### src/rtl/conway_sweep_controller.sv
// Raster-order sweep sequencer for the banked Conway generation datapath.
// Issues 9 neighbourhood reads per pixel, then the centre write one cycle later.
module conway_sweep_controller #(
  parameter int ADDR_WIDTH    = 2,
  parameter int HEIGHT_PIXELS = 6,
  parameter int WIDTH_PIXELS  = 6,
  parameter int HEIGHT_BLOCKS = 2,
  parameter int WIDTH_BLOCKS  = 2,
  parameter int GEN_WIDTH     = 16
) (
  input  logic                  clk,
  input  logic                  reset,
  input  logic                  start,
  output logic                  busy,
  output logic                  done,
  output logic [GEN_WIDTH-1:0]  generation,
  output logic [8:0]            read_enable,
  output logic [ADDR_WIDTH-1:0] read_addr_0,
  output logic [ADDR_WIDTH-1:0] read_addr_1,
  output logic [ADDR_WIDTH-1:0] read_addr_2,
  output logic [ADDR_WIDTH-1:0] read_addr_3,
  output logic [ADDR_WIDTH-1:0] read_addr_4,
  output logic [ADDR_WIDTH-1:0] read_addr_5,
  output logic [ADDR_WIDTH-1:0] read_addr_6,
  output logic [ADDR_WIDTH-1:0] read_addr_7,
  output logic [ADDR_WIDTH-1:0] read_addr_8,
  output logic [8:0]            write_enable,
  output logic [ADDR_WIDTH-1:0] write_addr,
  output logic                  frame_buffer_select
);

  localparam int AW = ADDR_WIDTH;
  localparam logic [AW-1:0] XB_LAST = AW'(WIDTH_BLOCKS - 1);
  localparam logic [AW-1:0] YB_LAST = AW'(HEIGHT_BLOCKS - 1);

  typedef enum logic [1:0] {IDLE, RUN, DRAIN, DONE} state_t;

  state_t                state_q;
  logic [1:0]            xs_q, ys_q;
  logic [AW-1:0]         xb_q, yb_q;
  logic                  last_q;
  logic [3:0]            cbank_q;
  logic [AW-1:0]         caddr_q;
  logic                  busy_q, done_q, fbs_q;
  logic [GEN_WIDTH-1:0]  gen_q;
  logic [8:0]            re_q, we_q;
  logic [AW-1:0]         wa_q;
  logic [AW-1:0]         ra_q [9];

  logic [1:0]            nxs [3], nys [3];
  logic [AW-1:0]         nxb [3], nyb [3];
  logic [AW-1:0]         ra_d [9];
  logic [3:0]            cbank_d;
  logic [AW-1:0]         caddr_d;
  logic                  last_d, issue;

  // index 0/1/2 = offset -1/0/+1, wrapping sub then block toroidally
  always_comb begin
    nxs[1] = xs_q;
    nxb[1] = xb_q;
    nys[1] = ys_q;
    nyb[1] = yb_q;
    nxs[0] = (xs_q == 2'd0) ? 2'd2 : xs_q - 2'd1;
    nxs[2] = (xs_q == 2'd2) ? 2'd0 : xs_q + 2'd1;
    nys[0] = (ys_q == 2'd0) ? 2'd2 : ys_q - 2'd1;
    nys[2] = (ys_q == 2'd2) ? 2'd0 : ys_q + 2'd1;
    nxb[0] = xb_q;
    nxb[2] = xb_q;
    nyb[0] = yb_q;
    nyb[2] = yb_q;
    if (xs_q == 2'd0)
      nxb[0] = (xb_q == '0) ? XB_LAST : xb_q - 1'b1;
    if (xs_q == 2'd2)
      nxb[2] = (xb_q == XB_LAST) ? '0 : xb_q + 1'b1;
    if (ys_q == 2'd0)
      nyb[0] = (yb_q == '0) ? YB_LAST : yb_q - 1'b1;
    if (ys_q == 2'd2)
      nyb[2] = (yb_q == YB_LAST) ? '0 : yb_q + 1'b1;
  end

  always_comb begin
    logic [3:0] bk;
    bk = '0;
    for (int k = 0; k < 9; k++) ra_d[k] = '0;
    for (int i = 0; i < 3; i++) begin
      for (int j = 0; j < 3; j++) begin
        bk = 4'(nys[i] * 3 + nxs[j]);
        ra_d[bk] = AW'(nyb[i] * WIDTH_BLOCKS + nxb[j]);
      end
    end
    cbank_d = 4'(ys_q * 3 + xs_q);
    caddr_d = AW'(yb_q * WIDTH_BLOCKS + xb_q);
    last_d  = (xs_q == 2'd2) && (ys_q == 2'd2) &&
              (xb_q == XB_LAST) && (yb_q == YB_LAST);
    issue   = ((state_q == IDLE) && start) ||
              ((state_q == RUN) && !last_q);
  end

  always_ff @(posedge clk) begin
    if (reset) begin
      state_q <= IDLE;
      xs_q    <= '0;
      ys_q    <= '0;
      xb_q    <= '0;
      yb_q    <= '0;
      last_q  <= 1'b0;
      cbank_q <= '0;
      caddr_q <= '0;
      busy_q  <= 1'b0;
      done_q  <= 1'b0;
      fbs_q   <= 1'b0;
      gen_q   <= '0;
      re_q    <= '0;
      we_q    <= '0;
      wa_q    <= '0;
      for (int k = 0; k < 9; k++) ra_q[k] <= '0;
    end else begin
      done_q <= 1'b0;
      re_q   <= '0;
      we_q   <= '0;
      wa_q   <= '0;
      for (int k = 0; k < 9; k++) ra_q[k] <= '0;
      unique case (state_q)
        IDLE: begin
          if (start) begin
            state_q <= RUN;
            busy_q  <= 1'b1;
          end
        end
        RUN: begin
          we_q <= 9'd1 << cbank_q;
          wa_q <= caddr_q;
          if (last_q) state_q <= DRAIN;
        end
        DRAIN: begin
          state_q <= DONE;
          done_q  <= 1'b1;
          fbs_q   <= ~fbs_q;
          gen_q   <= gen_q + 1'b1;
        end
        DONE: begin
          state_q <= IDLE;
          busy_q  <= 1'b0;
        end
        default: state_q <= IDLE;
      endcase
      if (issue) begin
        re_q    <= 9'h1FF;
        ra_q    <= ra_d;
        cbank_q <= cbank_d;
        caddr_q <= caddr_d;
        last_q  <= last_d;
        // raster advance; the last pixel wraps everything back to (0,0)
        if (xs_q != 2'd2) begin
          xs_q <= xs_q + 2'd1;
        end else begin
          xs_q <= 2'd0;
          if (xb_q != XB_LAST) begin
            xb_q <= xb_q + 1'b1;
          end else begin
            xb_q <= '0;
            if (ys_q != 2'd2) begin
              ys_q <= ys_q + 2'd1;
            end else begin
              ys_q <= 2'd0;
              yb_q <= (yb_q == YB_LAST) ? '0 : yb_q + 1'b1;
            end
          end
        end
      end
    end
  end

  assign busy                = busy_q;
  assign done                = done_q;
  assign generation          = gen_q;
  assign read_enable         = re_q;
  assign read_addr_0         = ra_q[0];
  assign read_addr_1         = ra_q[1];
  assign read_addr_2         = ra_q[2];
  assign read_addr_3         = ra_q[3];
  assign read_addr_4         = ra_q[4];
  assign read_addr_5         = ra_q[5];
  assign read_addr_6         = ra_q[6];
  assign read_addr_7         = ra_q[7];
  assign read_addr_8         = ra_q[8];
  assign write_enable        = we_q;
  assign write_addr          = wa_q;
  assign frame_buffer_select = fbs_q;

endmodule

### config.mk
export PLATFORM = ihp-sg13g2
export DESIGN_NAME = conway_sweep_controller
export DESIGN_NICKNAME = d
export VERILOG_FILES = /design/src/rtl/conway_sweep_controller.sv
export SDC_FILE = /design/constraint.sdc
export NUM_CORES = 1
export LEC_CHECK = 0
export BUFFER_PORTS_ARGS = -buffer_cell sg13g2_buf_2
export CAP_MARGIN = 30
export CORE_MARGIN = 17
export CORE_UTILIZATION = 42
export DETAILED_ROUTE_END_ITERATION = 10
export SYNTH_ARGS = -nofsm -noshare
export SYNTH_HDL_FRONTEND = slang
export SYNTH_SLANG_ARGS = --single-unit
### constraint.sdc
create_clock -name clk -period 3.3 [get_ports clk]
set_clock_uncertainty 0.05 [all_clocks]
set_input_delay 0.165 -clock clk [delete_from_list [all_inputs] [get_ports clk]]
set_output_delay 0.165 -clock clk [all_outputs]
set_load 0.005 [all_outputs]
# Word-level counts from Yosys, hierarchy flattened

Cells that the tools add are included.
W data, S select, Z words.

Memories: 0
RAM bits: 0
Bits in latches: 0
Bits in registers: 74
Bits in read-only memories: 0
Word-level logic and storage cells: 178
Input port bits: 3
Output and inout port bits: 57

Div/mod/pow operators: 0
Eq/ne operators: 12
Reduce and logical (&&, ||, !) cells: 29
$lt $le $gt $ge: 18
Shift-type cells: 1
Bitwise gates (word level): 16
$add $sub $neg: 27
Mux-type cells: 48
Multiply operators: 3

Operators with widths:

| operator                | number |
|---|---|
| $bwmux W18              | 8 |
| $demux W2 S4            | 9 |
| $mux W2                 | 23 |
| $ge A5 B5 Y1 const B    | 9 |
| $lt A5 B1 Y1 const B    | 9 |
| $not A4 Y5              | 9 |
| $add A4 B2 Y4           | 9 |
| $add A2 B2 Y2           | 9 |
| $and A18 B18 Y18        | 1 |
| $add A16 B1 Y16 const B | 1 |
| $logic_and A1 B1 Y1     | 14 |
| $mul A2 B2 Y4 const B   | 3 |
| $logic_not A2 Y1        | 5 |
| $mux W9                 | 1 |
| $shl A1 B4 Y9 const A   | 1 |
| $add A2 B1 Y2 const B   | 4 |
| $eq A2 B2 Y1 const B    | 4 |
| $ne A2 B2 Y1 const B    | 4 |
| $pmux W2 S4             | 1 |
| $eq A2 B1 Y1 const B    | 3 |
| $not A1 Y1              | 6 |
| $reduce_and A2 Y1       | 3 |
| $sub A2 B1 Y2 const B   | 3 |
| $mux W1                 | 5 |
| other kinds (9)         | 10 |

# Logic depth before layout (Yosys ltp)

Gate-level depths: netlist of run 1.

Word-level depth: 18
Gate-level depth with buffers: 8
Depth with buffers taken out: 6

# Least setup slack after synthesis of run 1

Ideal clock, no wire load.

Path kind: reg2reg
Start point: reg gen_q[1], in the netlist generation[1]
End point: reg gen_q[15], in the netlist generation[15]
Path buffers: 1
Cell stages (with the launch flop): 8
Slack: 2.070 ns
Arrival: 1.058 ns
Period minus slack after synthesis: 1.230 ns
Cell sequence: dfrbpq_1 -> and4_1 -> and4_1 -> buf_8 -> and4_1 -> nand3_1 -> xor2_1 -> nor2_1

Cells in the longest elaborated chain, start to end: 1

RTL lines:

| element                | RTL line | text |
|---|---|---|
| from (decl)            | 45       | `logic [GEN_WIDTH-1:0] gen_q;` |
| from (signal assigned) | 139      | `gen_q <= gen_q + 1'b1;` |
| $add A16 B1 Y16        | 139      |  |

Every way passes these cells.
A chain may end at the register's enable or synchronous reset.

# Worst setup path in the final report of run 1

Start point: reg state_q[0]
End point: reg yb_q[0]

Cells in the longest elaborated chain, start to end: 4

RTL lines:

| element                                                 | RTL line | text |
|---|---|---|
| from (decl)                                             | 38       | `state_t state_q;` |
| from (signal assigned)                                  | 101      | `state_q <= IDLE;` |
| from (signal assigned)                                  | 126      | `state_q <= RUN;` |
| from (signal assigned)                                  | 133      | `if (last_q) state_q <= DRAIN;` |
| $eq A2 B1 Y1 / $logic_not A2 Y1 (equally long branches) | 96, 95   |  |
| $logic_and A1 B1 Y1, on equally long branches           | 96, 95   |  |
| $logic_or A1 B1 Y1 (*)                                  | 95       | `issue = ((state_q == IDLE) && start) \|\|` |
| $reduce_and A4 Y1 (no source line) (*)                  | n/a      |  |
| to (signal assigned)                                    | 166      | `yb_q <= (yb_q == YB_LAST) ? '0 : yb_q + 1'b1;` |
| to (decl)                                               | 40       | `logic [AW-1:0] xb_q, yb_q;` |

Every way passes the cells marked *; elsewhere a longest branch is shown, timed or not.

==> results of run 1 <==
what timing repair did:
item | in CTS | in global routing
setup buffers | 0 | 0
hold buffers | 1 | 0
endpoints found under the hold margin | 2 | 0
report_power, final:
| group | total [mW] | switching (mW) | internal [mW] |
|---|---|---|---|
| Sequential | 1.06 | 0.00567 | 1.05 |
| Combinational | 0.0750 | 0.0469 | 0.0281 |
| Clock | 0.566 | 0.201 | 0.365 |
final cells by class:
type                            count  share of cell area
Clock buffer                       17              0.0583
Clock inverter                      1            0.000809
Inverter                            9             0.00728
Multi-Input combinational cell    215               0.303
Sequential cell                    63               0.459
Tie cell                           63              0.0680
Timing Repair Buffer               80               0.104
per-layer routing:
metal   vias up  global-route usage
Metal3       26              0.0926
Metal2      975               0.145
Metal4        0                   0
Metal5        -                   0
Metal1     1276                   -
cells by family after synthesis:
logic type             after synthesis  synth area share
buffers and inverters               38            0.0548
AO/OA/AOI/OAI                       40            0.0695
other                                1           0.00134
XOR/XNOR                            31            0.0829
flip-flops                          63             0.568
AND/OR/NAND/NOR                    144             0.223
worst min-delay path, cell delays in order:
cell    delay (ps)
buf_2           70
nor3_1          80
nor3_1          50
worst max-delay path by stage:
stage | end | slack [ps] | depth (start not counted)
finish | yb_q[0] | 1800 | 7
detailed placement | yb_q[0] | 1830 | 7
floorplan | generation[15] | 2070 | 7
global placement | yb_q[0] | 1900 | 7
CTS | yb_q[0] | 1820 | 7
global route | yb_q[0] | 1640 | 7
cells in the mapped netlist:
master,instances,area share
a21o_1,1,0.0023
a21oi_1,24,0.040
a21oi_2,1,0.0027
a22oi_1,3,0.0060
and2_1,7,0.012
and3_1,3,0.0070
and4_1,5,0.013
buf_1,24,0.032
buf_2,3,0.0050
buf_8,2,0.0087
dfrbpq_1,63,0.57
inv_1,9,0.0090
nand2_1,27,0.036
nand2b_1,10,0.017
nand3_1,10,0.017
nand3b_1,1,0.0023
nand4_1,3,0.0060
nor2_1,54,0.072
nor2b_1,3,0.0050
nor2b_2,1,0.0023
nor3_1,19,0.032
nor4_1,1,0.0020
o21ai_1,11,0.018
tiehi,1,0.0013
xnor2_1,17,0.045
xor2_1,14,0.037
through the flow:
stage	std cells	worst slack [ps]
2_1_floorplan	379	2070
3_3_place_gp	429	1900
3_5_place_dp	429	1830
4_1_cts	448	1820
5_1_grt	448	1640
6_report	448	1800
==> metrics.md, run 1 <==
| Metric | Value |
|---|---|
| HP Start | `start` |
| Crit Path Class | `reg2reg` |
| Crit Path Max Fanout | `8` |
| Fillers | `approximately 700` |
| Hold endpoint | `state_q[0]` |
| Initial DRC Count | `150` |
| Unrepaired setup endpoints after global routing | `no` |
| Area occupied by multi-input gates | `between 2000 and 2500 um2` |
| Clk sink count | `between 60 and 70` |
| Final Critical Period | `1500 ps` |
| Final Cycle Share | `0.454` |
| Vert. Die Dim | `~150 um` |
| Syn. warnings | `1` |
| Required @ worst endpoint | `3460 ps` |
| CP top delay family | `simple AND/OR/NAND/NOR gates` |
| N_diodes | `0` |
| Metal4 WL | `~160 um` |
| Pin slew with the least headroom to its limit | `386 ps` |
| Root buffer cell | `buf_4` |
| Die width | `148 um` |
| WL Metal3 | `roughly 3.9 mm` |
| Final setup violation count | `0` |
| First-pass GRT wire length | `approximately 14 mm` |
| Initial DRT Pass Iterations | `4` |
| Site row count | `29` |
| Most frequent cells in the layout | `dfrbpq_1, tiehi, buf_2` |
| Vias in the first global route | `2318` |
| Ordered cell list for the critical path | `buf_1, nand2b_1, a21oi_2, nand3_1, nor3_1, xnor2_1, nor2_1` |
| Pwr per Cell Area | `253 nW/um2` |
| PostCTS Resize Cnt | `0` |
| CP max stage cell | `nand3_1` |
| WL per Instance | `19.3 um` |
| # Taps | `0` |
| Worst EP arrival | `around 1700 ps` |
| Max-cap violations | `0` |
| Largest net degree at the start of global routing | `17` |
| Vias | `2277` |
| Crit path buf inv count | `1` |
| Worst reg2reg setup slack | `about 1800 ps` |
| Mapped Cells | `317` |
| R2R Path Start | `state_q[0]` |
| Avg Cell Area, Syn | `17.1 um2` |
| Wire length on Metal2 | `approximately 4.6 mm` |
| Skew-Pair Late Insertion Delay | `~330 ps` |
| Slew Viols, Final | `0` |
| CTS tree | `built` |
| Maximum vdd drop | `roughly 2000 uV` |
| Post-layout nets | `around 450` |
| Initial Utilization | `0.437` |
| Register area | `3090 um2` |
| Clock Tree Buf Depth | `2` |
| Num ports | `60` |
| PortBufs | `59` |
| Max FFs per register | `16` |
| Core Box Area | `approximately 12000 um2` |
| Share of cells above drive strength 1 | `0.174` |
| Max-fanout violation count | `1` |
| Total GRT Usage | `0.0579` |
| Worst Hold Class | `in2reg` |
| Register bit total from synthesis | `63` |
| GRT overflow | `0` |
| Status | `finished with violations` |
| Final Power | `roughly 1.7 mW` |
| DP HPWL | `6.62 mm` |
| CP peak stage delay | `about 250 ps` |
| Clock transition at path regs | `around 30 ps` |
| Antenna-violating nets left | `0` |
| Final Hold Fails | `0` |
| Post-Place Cell Area | `6310 um2` |
| Number of remaining DRC errors | `0` |
| Final core occ | `0.542` |
| Post-Route WL | `approximately 8.6 mm` |
| Htree depth | `4` |
| CP Capture Type | `flop` |
| Top routing layer in use | `Metal4` |
| Area growth from synthesis to layout | `23.9%` |
| R2R Path End | `yb_q[0]` |
| Die area | `about 22000 um2` |
| Worst hold stages | `3` |
| Sequential share of the synthesized area | `0.568` |
| Initial antenna violation count | `0` |
| Leakage power | `around 390 nW` |
| Relative slew slack | `0.846` |
| Cells on worst reg2reg path | `7` |
| Fin Setup TNS | `0 ps` |
| Inserted Clock Buffers | `17` |
| Design Area, Final | `6730 um2` |
| Worst Setup Start Kind | `flop` |
| Critical path origin | `state_q[0]` |
| Routability cong. | `approximately 0.50` |
| Count of cell types in the netlist | `26` |
| Hold Slack | `15.1 ps` |
| Max Freq | `668 MHz` |
| Failing checks | `fanout limit` |
| Cell area after synthesis | `about 5400 um2` |
| Vias per cell | `~5` |
No activity file was read; power rests on OpenSTA's default activity.
==> run 2: changes to the inputs <==
==> constraint.sdc (replaced) <==
create_clock -name clk -period 1.4 [get_ports clk]
set_clock_uncertainty 0.05 [all_clocks]
set_input_delay 0.07 -clock clk [delete_from_list [all_inputs] [get_ports clk]]
set_output_delay 0.07 -clock clk [all_outputs]
set_load 0.005 [all_outputs]
==> run 2 against run 1 <==
The flow still finishes with violations (fanout limit). Clock power increased by 130%. Utilization rose by 0.95 points. Via count up 0.75%. Global-route usage increased by 0.11 points. Maximum frequency grew 17%. Critical endpoint is now generation[15].
==> metrics.md, run 2 (synthesis results as in run 1) <==
| Metric | Value |
|---|---|
| Vias | `2294 (was 2277)` |
| GRT overflow | `0 (unchanged)` |
| Final Critical Period | `1280 ps (was 1500 ps)` |
| Largest net degree at the start of global routing | `17 (unchanged)` |
| Antenna-violating nets left | `0 (unchanged)` |
| Skew-Pair Late Insertion Delay | `330 ps (about the same)` |
| Number of remaining DRC errors | `0 (unchanged)` |
| CP max stage cell | `dfrbpq_1 (was nand3_1)` |
| Core Box Area | `12400 um2 (unchanged)` |
| Pwr per Cell Area | `586 nW/um2 (was 253 nW/um2)` |
| Root buffer cell | `buf_4 (unchanged)` |
| Unrepaired setup endpoints after global routing | `no (unchanged)` |
| Final Hold Fails | `0 (unchanged)` |
| DP HPWL | `6.90 mm (was 6.62 mm)` |
| Initial DRT Pass Iterations | `4 (unchanged)` |
| Status | `finished with violations (unchanged)` |
| N_diodes | `0 (unchanged)` |
| Die width | `148 um (unchanged)` |
| Initial DRC Count | `118 (was 150)` |
| Total GRT Usage | `0.0591 (was 0.0579)` |
| Worst hold stages | `1 (was 3)` |
| Worst Setup Start Kind | `flop (unchanged)` |
| Max Freq | `781 MHz (was 668 MHz)` |
| Required @ worst endpoint | `1560 ps (was 3460 ps)` |
| Area growth from synthesis to layout | `26.0% (was 23.9%)` |
| Crit Path Max Fanout | `5 (was 8)` |
| Num ports | `60 (unchanged)` |
| Routability cong. | `0.503 (about the same)` |
| Max FFs per register | `16 (unchanged)` |
| Fin Setup TNS | `0 ps (unchanged)` |
| Initial antenna violation count | `0 (unchanged)` |
| CTS tree | `built (unchanged)` |
| Final setup violation count | `0 (unchanged)` |
| Slew Viols, Final | `0 (unchanged)` |
| Failing checks | `fanout limit (unchanged)` |
| WL per Instance | `18.9 um (was 19.3 um)` |
| Leakage power | `379 nW (was 385 nW)` |
| Pre-CTS setup slack | `133 ps (was 1830 ps)` |
| Worst Hold Class | `reg2reg (was in2reg)` |
| Clock transition at path regs | `30 ps (about the same)` |
| Ordered cell list for the critical path | `and4_1, and4_1, and4_1, nand3_1, xor2_1, nor2_1 (was buf_1, nand2b_1, a21oi_2, nand3_1, nor3_1, xnor2_1, nor2_1)` |
| CP Capture Type | `flop (unchanged)` |
| # Taps | `0 (unchanged)` |
| Metal4 WL | `191 um (was 158 um)` |
| Maximum vdd drop | `9940 uV (was 2040 uV)` |
| Site row count | `29 (unchanged)` |
| CP peak stage delay | `230 ps (was 250 ps)` |
| Wire length on Metal2 | `4.79 mm (was 4.55 mm)` |
| Pin slew with the least headroom to its limit | `270 ps (was 386 ps)` |
| PortBufs | `59 (unchanged)` |
| Max-cap violations | `0 (unchanged)` |
| PostCTS Resize Cnt | `0 (unchanged)` |
| Htree depth | `4 (unchanged)` |
| First-pass GRT wire length | `14.5 mm (was 14.1 mm)` |
| Final Cycle Share | `0.914 (was 0.454)` |
| Die area | `21800 um2 (unchanged)` |
| Share of cells above drive strength 1 | `0.168 (was 0.174)` |
| Post-Route WL | `8.77 mm (was 8.64 mm)` |
| Cell mode on critical path | `and4_1` |
| Most frequent cells in the layout | `dfrbpq_1, tiehi, buf_2 (unchanged)` |
| Vias per cell | `4.95 (was 5.08)` |
| Worst EP arrival | `1440 ps (was 1660 ps)` |
| Clk sink count | `63 (unchanged)` |
| Post-layout nets | `467 (was 452)` |
| Cells on worst reg2reg path | `6 (was 7)` |
| Max-fanout violation count | `1 (unchanged)` |
| Initial Utilization | `0.437 (unchanged)` |
| WL Metal3 | `3.79 mm (was 3.93 mm)` |
| Vert. Die Dim | `148 um (unchanged)` |
| Final setup margin | `120 ps (was 1800 ps)` |
| Vias in the first global route | `2391 (was 2318)` |
| Relative slew slack | `0.892 (was 0.846)` |
| Crit Path Class | `reg2reg (unchanged)` |
| Clock Tree Buf Depth | `2 (unchanged)` |
| Inserted Clock Buffers | `17 (unchanged)` |
## run 2: changes by cell type in the layout (fill, tap and decap cells not counted)
cell,delta
buf_1,+14
dlygate4sd3_1,+1
## run 2: stage by stage
step           std cells  area, um2   util  total power [mW]  hold WS, ps
2_1_floorplan        379       5880      -              2.64          167
3_3_place_gp         443       6410  0.517              2.69          215
3_5_place_dp         443       6410  0.517              2.70          219
4_1_cts              463       6840  0.551              4.05          230
5_1_grt              463       6840  0.551              4.16          247
6_report             463       6840  0.551              4.01          227
## run 2: area by class of cell
| cell class | count | area, um2 |
|---|---|---|
| clock inverter | 1 | 5.44 |
| tie | 63 | 457 |
| inverter | 9 | 49.0 |
| timing repair buffer | 95 | 815 |
| multi-input combinational | 215 | 2040 |
| fill | 714 | 5570 |
| sequential | 63 | 3090 |
| clock buffer | 17 | 392 |
## run 2: timing repair
| action | in CTS | in global routing |
|---|---|---|
| hold endpoints to repair | 10 | 0 |
| hold buffers | 2 | 0 |
| setup buffers | 0 | 0 |
## run 2: path summary, 6_finish.rpt
kind / from / end / slack, ps
worst max register to register: generation[1] / generation[15] / 120
worst min register to register: caddr_q[1] / write_addr[1] / 230
worst min-delay path: caddr_q[1] / write_addr[1] / 230
worst max-delay path: generation[1] / generation[15] / 120
## run 2: where the power goes
| group | internal, mW | switching, mW | total [mW] |
|---|---|---|---|
| clock | 0.860 | 0.471 | 1.33 |
| combinational | 0.0714 | 0.110 | 0.181 |
| sequential | 2.48 | 0.0151 | 2.50 |
| total | 3.41 | 0.596 | 4.01 |
## run 2: critical path, delay by kind of cell (launching register included)
kind	cells	cell delay, ps
XOR/XNOR	1	110
flip-flops	1	230
AND/OR/NAND/NOR	5	770
## run 2: layer usage
metal	up-vias	GRT usage	share of wire
Metal5	-	0	0
Metal4	0	0.000843	0.022
Metal3	32	0.0917	0.43
Metal2	956	0.150	0.55
Metal1	1306	-	-
==> run 3: changes to the inputs <==
==> constraint.sdc (replaced) <==
create_clock -name clk -period 1.5 [get_ports clk]
set_clock_uncertainty 0.05 [all_clocks]
set_input_delay 0.075 -clock clk [delete_from_list [all_inputs] [get_ports clk]]
set_output_delay 0.075 -clock clk [all_outputs]
set_load 0.005 [all_outputs]
==> run 3 against run 2 <==
The run still ends with fanout limit unresolved. Sequential cell count is the same. Largest cell class unchanged. Highest routed layer unchanged. Critical path type unchanged. Sequential power shrank 7%. Via count shrank 3.1%. Sequential share of layout area grew 0.42 points. Register-to-register slack gained 20 ps. Die area is the same.
==> metrics.md, run 3 (synthesis results as in run 1) <==
| Metric | Value |
|---|---|
| Status | `finished with violations (unchanged)` |
| Failing checks | `fanout limit (unchanged)` |
| Max FFs per register | `16 (unchanged)` |
| Routability cong. | `0.504 (was 0.503)` |
| Post-Route WL | `8.77 mm (about the same)` |
| PortBufs | `59 (unchanged)` |
| Final Hold Fails | `0 (unchanged)` |
| Num ports | `60 (unchanged)` |
| Final Critical Period | `1360 ps (was 1280 ps)` |
| R2R Path Start | `generation[1] (unchanged)` |
| Die area | `21800 um2 (unchanged)` |
| Required @ worst endpoint | `1660 ps (was 1560 ps)` |
| Final Cycle Share | `0.909 (was 0.914)` |
| Crit Path Class | `reg2reg (unchanged)` |
| Die width | `148 um (unchanged)` |
| DP HPWL | `6.79 mm (was 6.90 mm)` |
| Critical path origin | `generation[1] (unchanged)` |
| Slew Viols, Final | `0 (unchanged)` |
| CTS tree | `built (unchanged)` |
| Share of cells above drive strength 1 | `0.174 (was 0.168)` |
| Worst reg2reg setup slack | `140 ps (was 120 ps)` |
| Post-CTS setup buffer count | `0 (unchanged)` |
| Final setup margin | `137 ps (was 120 ps)` |
| Post-layout nets | `458 (was 467)` |
| Inserted Clock Buffers | `17 (unchanged)` |
| Metal4 WL | `26 um (was 191 um)` |
| End of the critical path | `generation[15] (unchanged)` |
| Vert. Die Dim | `148 um (unchanged)` |
| Area growth from synthesis to layout | `24.9% (was 26.0%)` |
| Site row count | `29 (unchanged)` |
| Leakage power | `377 nW (was 379 nW)` |
| Core Box Area | `12400 um2 (unchanged)` |
| Antenna-violating nets left | `0 (unchanged)` |
| WL Metal3 | `3.83 mm (was 3.79 mm)` |
| Maximum vdd drop | `6990 uV (was 9940 uV)` |
| Most frequent cells in the layout | `dfrbpq_1, tiehi, buf_2 (unchanged)` |
| Initial antenna violation count | `0 (unchanged)` |
| Worst Setup Start Kind | `flop (unchanged)` |
| Initial Utilization | `0.437 (unchanged)` |
| Max Freq | `733 MHz (was 781 MHz)` |
| Max-fanout violation count | `1 (unchanged)` |
| PostCTS Resize Cnt | `0 (unchanged)` |
| CP Capture Type | `flop (unchanged)` |
| Wire length on Metal2 | `4.92 mm (was 4.79 mm)` |
| Max-cap violations | `0 (unchanged)` |
| R2R Path End | `generation[15] (unchanged)` |
| Largest net degree at the start of global routing | `17 (unchanged)` |
| Fin Setup TNS | `0 ps (unchanged)` |
| Htree depth | `4 (unchanged)` |
| Unrepaired setup endpoints after global routing | `no (unchanged)` |
| Pin slew with the least headroom to its limit | `256 ps (was 270 ps)` |
| Vias per cell | `4.89 (was 4.95)` |
| GRT overflow | `0 (unchanged)` |
| Worst EP arrival | `1520 ps (was 1440 ps)` |
| First-pass GRT wire length | `14.4 mm (was 14.5 mm)` |
| WL per Instance | `19.3 um (was 18.9 um)` |
| Clock Tree Buf Depth | `2 (unchanged)` |
| Clk sink count | `63 (unchanged)` |
| Pre-CTS setup slack | `146 ps (was 133 ps)` |
| Vias | `2222 (was 2294)` |
| Root buffer cell | `buf_4 (unchanged)` |
| # Taps | `0 (unchanged)` |
| Skew-Pair Late Insertion Delay | `330 ps (about the same)` |
| Relative slew slack | `0.898 (was 0.892)` |
| Worst Hold Class | `reg2reg (unchanged)` |
| Initial DRT Pass Iterations | `4 (unchanged)` |
| Crit Path Max Fanout | `7 (was 5)` |
| Final setup violation count | `0 (unchanged)` |
| Total GRT Usage | `0.0587 (was 0.0591)` |
| Initial DRC Count | `122 (was 118)` |
| Vias in the first global route | `2372 (was 2391)` |
| Number of remaining DRC errors | `0 (unchanged)` |
| Pwr per Cell Area | `552 nW/um2 (was 586 nW/um2)` |
| Hold-fix buffers at CTS | `2 (unchanged)` |
| N_diodes | `0 (unchanged)` |
| Clock transition at path regs | `30 ps (about the same)` |
| Cells on worst reg2reg path | `6 (unchanged)` |
==> run 3: cell types whose count changed in the layout (fill, tap and decap cells not counted), sizes merged <==
| cell | previous run | this run |
|---|---|---|
| buf | 110 | 101 |
==> run 3: layer usage <==
layer,up-vias,track usage,part of all wire
Metal5,-,0,0
Metal4,0,0,0.0030
Metal3,9,0.0955,0.44
Metal2,923,0.145,0.56
Metal1,1290,-,-
==> run 3: layout make-up <==
| class | instances | area [um2] |
|---|---|---|
| multi-input combinational | 215 | 2040 |
| fill | 731 | 5640 |
| sequential | 63 | 3090 |
| inverter | 9 | 49.0 |
| timing repair buffer | 86 | 751 |
| clock inverter | 1 | 5.44 |
| clock buffer | 17 | 392 |
| tie | 63 | 457 |
==> run 3: worst min path at each step <==
stage / start / end / depth (start not counted)
2_1_floorplan: start / state_q[0] / 2
3_3_place_gp: caddr_q[0] / write_addr[0] / 1
3_5_place_dp: caddr_q[0] / write_addr[0] / 1
4_1_cts: caddr_q[0] / write_addr[0] / 1
5_1_grt: caddr_q[0] / write_addr[0] / 1
6_report: caddr_q[0] / write_addr[0] / 1
==> run 3: where the power goes <==
part,internal (mW),switching (mW)
Clock,0.803,0.446
Combinational,0.0644,0.101
Sequential,2.31,0.0150
==> run 3: critical path: stages, from the launching register on <==
cell,delay [ps]
dfrbpq_1,230
and4_1,180
and4_1,260
and4_1,230
nand3_1,120
xor2_1,120
nor2_1,50
==> run 3: through the flow <==
| stage | power [mW] | utilization | instances | instance area [um2] | hold slack (ps) |
|---|---|---|---|---|---|
| floorplan | 2.46 | - | 379 | 5880 | 172 |
| global placement | 2.51 | 0.511 | 434 | 6350 | 213 |
| detailed placement | 2.51 | 0.511 | 434 | 6350 | 212 |
| CTS | 3.78 | 0.546 | 454 | 6780 | 218 |
| global route | 3.88 | 0.546 | 454 | 6780 | 227 |
| finish | 3.74 | 0.546 | 454 | 6780 | 217 |
